`config.mk`:
```
export PLATFORM = ihp-sg13g2
export DESIGN_NAME = tick_sequencer
export DESIGN_NICKNAME = d
export VERILOG_FILES = /design/src/rtl/tick_seq_pkg.sv /design/src/rtl/tick_sequencer_watchdog.sv /design/src/rtl/tick_sequencer.sv
export SDC_FILE = /design/constraint.sdc
export NUM_CORES = 1
export LEC_CHECK = 0
export CORE_AREA = 18 18 81 84
export DETAILED_ROUTE_END_ITERATION = 10
export DIE_AREA = 0 0 99 102
export DONT_BUFFER_PORTS = 1
export SLEW_MARGIN = 10
export SYNTH_ARGS = -nofsm -noshare
export SYNTH_HDL_FRONTEND = slang
export SYNTH_HIERARCHICAL = 1
export SYNTH_SLANG_ARGS = --single-unit
```
`constraint.sdc`:
```
create_clock -name clk -period 1.1 [get_ports clk]
set_clock_uncertainty 0.15 [all_clocks]
set_input_delay 0.22 -clock clk [delete_from_list [all_inputs] [get_ports clk]]
set_output_delay 0.22 -clock clk [all_outputs]
set_load 0.05 [all_outputs]
```
`src/rtl/tick_seq_pkg.sv`:
```
// tick_sequencer shared types and default sizing.
// Build option: TICK_SEQUENCER_WATCHDOG_EN enables the RUN watchdog.
package tick_seq_pkg;

  typedef enum logic [1:0] {
    S_IDLE  = 2'd0,
    S_RUN   = 2'd1,
    S_FAULT = 2'd2
  } state_t;

  localparam int PHASES_DEF  = 4;
  localparam int TIMEOUT_DEF = 8000;
  localparam int WBITS_DEF   = 13;

endpackage

```
`src/rtl/tick_sequencer_watchdog.sv`:
```
// Counts RUN cycles since the last tick and flags expiry at TIMEOUT.
// Only instantiated when TICK_SEQUENCER_WATCHDOG_EN is defined.
module tick_watchdog
  import tick_seq_pkg::*;
#(
  parameter int TIMEOUT = TIMEOUT_DEF,
  parameter int WBITS   = WBITS_DEF
) (
  input  logic clk,
  input  logic rst_n,
  input  logic clear,
  input  logic run,
  output logic expire
);

  localparam logic [WBITS-1:0] LIM = WBITS'(TIMEOUT);

  logic [WBITS-1:0] r_cnt;

  // Saturates at LIM so expire stays up until the FSM leaves RUN.
  always_ff @(posedge clk or negedge rst_n) begin
    if (!rst_n) begin
      r_cnt <= '0;
    end else if (!run || clear) begin
      r_cnt <= '0;
    end else if (r_cnt != LIM) begin
      r_cnt <= r_cnt + WBITS'(1);
    end
  end

  assign expire = (r_cnt == LIM);

endmodule

```
`src/rtl/tick_sequencer.sv`:
```
// Tick-driven phase sequencer: IDLE / RUN / FAULT.
// Define TICK_SEQUENCER_WATCHDOG_EN to add the tick-timeout watchdog.
module tick_sequencer
  import tick_seq_pkg::*;
#(
  parameter int PHASES  = PHASES_DEF,
  parameter int TIMEOUT = TIMEOUT_DEF,
  parameter int WBITS   = WBITS_DEF
) (
  input  logic                        clk,
  input  logic                        rst,
  input  logic                        en,
  input  logic                        tick,
  output logic [$clog2(PHASES)-1:0]   phase,
  output logic                        done,
  output logic                        busy,
  output logic                        fault
);

  localparam int PW = $clog2(PHASES);
  localparam logic [PW-1:0] LAST = PW'(PHASES - 1);

  if (PHASES < 2 || PHASES > 16 ||
      TIMEOUT >= (1 << WBITS)) begin : g_bad_cfg
    $error("tick_sequencer: bad parameters");
  end

  state_t          r_state;
  state_t          w_state_nx;
  logic [PW-1:0]   r_phase;
  logic [PW-1:0]   w_phase_nx;
  logic            r_done;
  logic            w_done_nx;
  logic            r_busy;
  logic            r_fault;
  logic            r_tick_q;
  logic            w_expire;
  logic            w_in_run;

  assign w_in_run = (r_state == S_RUN);

`ifdef TICK_SEQUENCER_WATCHDOG_EN
  tick_watchdog #(
    .TIMEOUT (TIMEOUT),
    .WBITS   (WBITS)
  ) u_wdog (
    .clk     (clk),
    .rst_n   (rst),
    .clear   (tick),
    .run     (w_in_run),
    .expire  (w_expire)
  );
`else
  assign w_expire = 1'b0;
`endif

  always_comb begin
    w_state_nx = r_state;
    w_phase_nx = r_phase;
    w_done_nx  = 1'b0;
    unique case (r_state)
      S_IDLE: begin
        w_phase_nx = '0;
        if (en && tick) w_state_nx = S_RUN;
      end
      S_RUN: begin
        // en drop beats a back-to-back tick, which beats a timeout.
        if (!en) begin
          w_state_nx = S_IDLE;
          w_phase_nx = '0;
        end else if (tick && r_tick_q) begin
          w_state_nx = S_FAULT;
        end else if (w_expire) begin
          w_state_nx = S_FAULT;
        end else if (tick) begin
          if (r_phase == LAST) begin
            w_phase_nx = '0;
            w_done_nx  = 1'b1;
          end else begin
            w_phase_nx = r_phase + PW'(1);
          end
        end
      end
      S_FAULT: begin
        if (!en) begin
          w_state_nx = S_IDLE;
          w_phase_nx = '0;
        end
      end
      default: begin
        w_state_nx = S_IDLE;
        w_phase_nx = '0;
      end
    endcase
  end

  always_ff @(posedge clk or negedge rst) begin
    if (!rst) begin
      r_state  <= S_IDLE;
      r_phase  <= '0;
      r_done   <= 1'b0;
      r_busy   <= 1'b0;
      r_fault  <= 1'b0;
      r_tick_q <= 1'b0;
    end else begin
      r_state  <= w_state_nx;
      r_phase  <= w_phase_nx;
      r_done   <= w_done_nx;
      r_busy   <= (w_state_nx == S_RUN);
      r_fault  <= (w_state_nx == S_FAULT);
      r_tick_q <= tick;
    end
  end

  assign phase = r_phase;
  assign done  = r_done;
  assign busy  = r_busy;
  assign fault = r_fault;

`ifdef FORMAL
  a_live: assert property (
    @(posedge clk) disable iff (!rst || !en)
    s_eventually done
  );
`endif

endmodule

```
==> results by group <==
Final layout
  • Final core utilization: 15.2%
  • Nets@finish: 45
  • Antenna fix cells: 0
  • Area Overhead vs Synth: 17.1%
  • Share of cells above drive strength 1: 7.69%

Synth
  • Syn Area/Cell: 17.3 µm²
  • Top-area cell type share of the netlist area: 56.6%
  • Syn Std Cell Area: 519 µm²
  • Syn nets: 34
  • Unique masters post-synth: 13
  • Most common cell in the synthesized netlist: dfrbpq_1
  • Yosys Warn Count: 3
  • Top cell type by total area after synthesis: dfrbpq_1
  • Post-Syn Instances: 30
  • Synth top cells by count: dfrbpq_1 (6), inv_1 (3), nand2b_1 (3), nor2b_1 (3), o21ai_1 (3)
  • Largest cells by area after synthesis: dfrbpq_1 (57%), nand2b_1 (5.2%), nor2b_1 (5.2%)
  • Yosys reg bits: 6
  • Top FF cell, synth: dfrbpq_1
  • Seq/Total Area, Yosys: 56.6%

Detailed routing
  • Drt first-iter violations: 7
  • Post-DR vias/cell: 5.85
  • Routed WL: 970 µm
  • ANT nets after route: 0
  • Vias: 228
  • Post-route DRC violation count: 0
  • Pre-Repair DR Iteration Count: 4
  • Routed wire per std cell: 24.9 µm

STA
  • Worst Max-Slew Pin Slew: 0.221 ns
  • Max-fanout violation count: 0
  • RSZ-0062 raised after global routing: false
  • Hold Violations, Final: 0
  • Slew Limit Headroom: 91.2%
  • Final setup margin: 0.0926 ns
  • Fmax: 0.993 GHz
  • WHS: 0.0249 ns
  • Max Slew Vio Count: 0
  • Count of final setup violators: 0
  • Crit path time final: 1.01 ns
  • Final period utilization: 91.6%
  • Setup tns final: 0 ns

Setup path
  • CP Cell Sequence: buf_1
  • Setup CP Type: flip-flop to output port
  • Critical-path top delay cell: dfrbpq_1
  • Crit path DAT: 0.64 ns
  • Type of origin of the critical path: flip-flop
  • Crit path from: busy
  • Flop2flop setup slack: 0.21 ns
  • CP required: 0.73 ns
  • Crit end category: output port
  • Buf/Inv on CP: 1
  • Worst r2r src: r_tick_q
  • Worst-path maximum fanout: 8
  • Worst path max stage delay: 0.25 ns
  • Cell family with most CP delay: flip-flops

Global route
  • Initial antenna violation count: 0
  • Vias in the first global route: 249
  • Gr usage total: 1.48%
  • Largest net degree at the start of global routing: 9
  • First-pass GRT wire length: 1.52 mm
  • Congestion Overflow GR: 0

Power and ir drop
  • Power per standard cell area: 720 nW/µm²
  • Clk network pwr share: 22.3%
  • Internal cell power: 0.370 mW
  • Sequential power share: 70.5%
  • Switch share: 15.5%
  • P_leak: 213 nW
  • Max VDD drop: 1.53 mV
  • Psw: 0.0680 mW
  • Comb power frac: 7.3%

Clocking
  • Gates resized, CTS repair: 0
  • TritonCTS clock tree: built
  • H-tree levels: 1
  • Setup Buffers After CTS: 0
  • Clk slew on worst S/H paths: 0.04 ns
  • CTS max path bufs: 2
  • Clock root buffer: buf_2
  • Later-pin clock latency in the skew report: 0.14 ns
  • Clock sink total: 6
  • Cts hold-fix bufs: 1
  • CTS buffer count: 3

Job
  • Max_cap viols: 0

Placement
  • Final GP Congestion: 0.443
  • Place WS: 0.228 ns
  • Port buffer count: 0
  • Hpwl dp: 748 µm

Floorplanning
  • Core area: 4010 µm²
  • Initial core utilization: 12.9%
  • Die height: 102 µm
  • Tapcells: 0
  • I/O pin count: 9
  • Die Wd: 99 µm
  • Die ar.: 10100 µm²
  • Row count: 17

Status
  • Status: finished, final reports clean

Hold path
  • Class of the worst hold path: primary input to async pin
stage by stage:
step                      power [mW]  area (µm²)  instances
after floorplan                0.332         519         30
after global placement         0.338         548         34
after detailed placement       0.339         548         34
after CTS                      0.439         591         38
after global routing           0.460         608         39
final                          0.438         608         39
registers in the layout, indices dropped and copies added, names as in the netlist:
name / cells
phase: 2
fault: 1
r_tick_q: 1
busy: 1
done: 1
metal layers:
metal,vias up,wire (µm),global-route usage (%)
Metal1,128,-,-
Metal2,96,459,2.96
Metal5,-,0,0
Metal3,4,496,2.94
Metal4,0,14,0
power by group through the flow:
stage	Combinational (mW)	Clock (mW)	Sequential [mW]
after floorplan	0.0135	0	0.319
after global placement	0.0267	0	0.311
after detailed placement	0.0276	0	0.311
after CTS	0.0299	0.101	0.308
after global routing	0.0348	0.116	0.309
final	0.0318	0.0974	0.308
layout make-up:
type | count | area [µm²]
fillers | 298 | 3400
repair buffers | 6 | 61.7
flip-flops and latches | 6 | 294
clock buffers | 3 | 27.2
inverters | 3 | 16.3
multi-input cells | 21 | 209
cells by family after synthesis:
family / Yosys count / synth area share, %
and+or+nand+nor: 17 / 32.5
DFF: 6 / 56.6
AOI/OAI and AO/OA: 4 / 7.69
buffers and inverters: 3 / 3.15
layout by cell type (no fill, tap or decap):
master         instances
dfrbpq_1               6
buf_1                  4
nand2b_1               3
o21ai_1                3
nor2b_1                3
inv_1                  3
buf_2                  3
nand3_1                2
and2_1                 2
nor4_1                 2
nand4_1                2
dlygate4sd3_1          2
nand3b_1               1
nand2_1                1
a21o_1                 1
or4_1                  1
worst paths after layout:
kind	to	cells past startpoint
max	busy	1
min	r_tick_q	0
max reg2reg	phase[1]	3
min reg2reg	done	2
max in group asynchronous	fault	0
min in group clk	done	2
(Power assumes the default switching activity.)
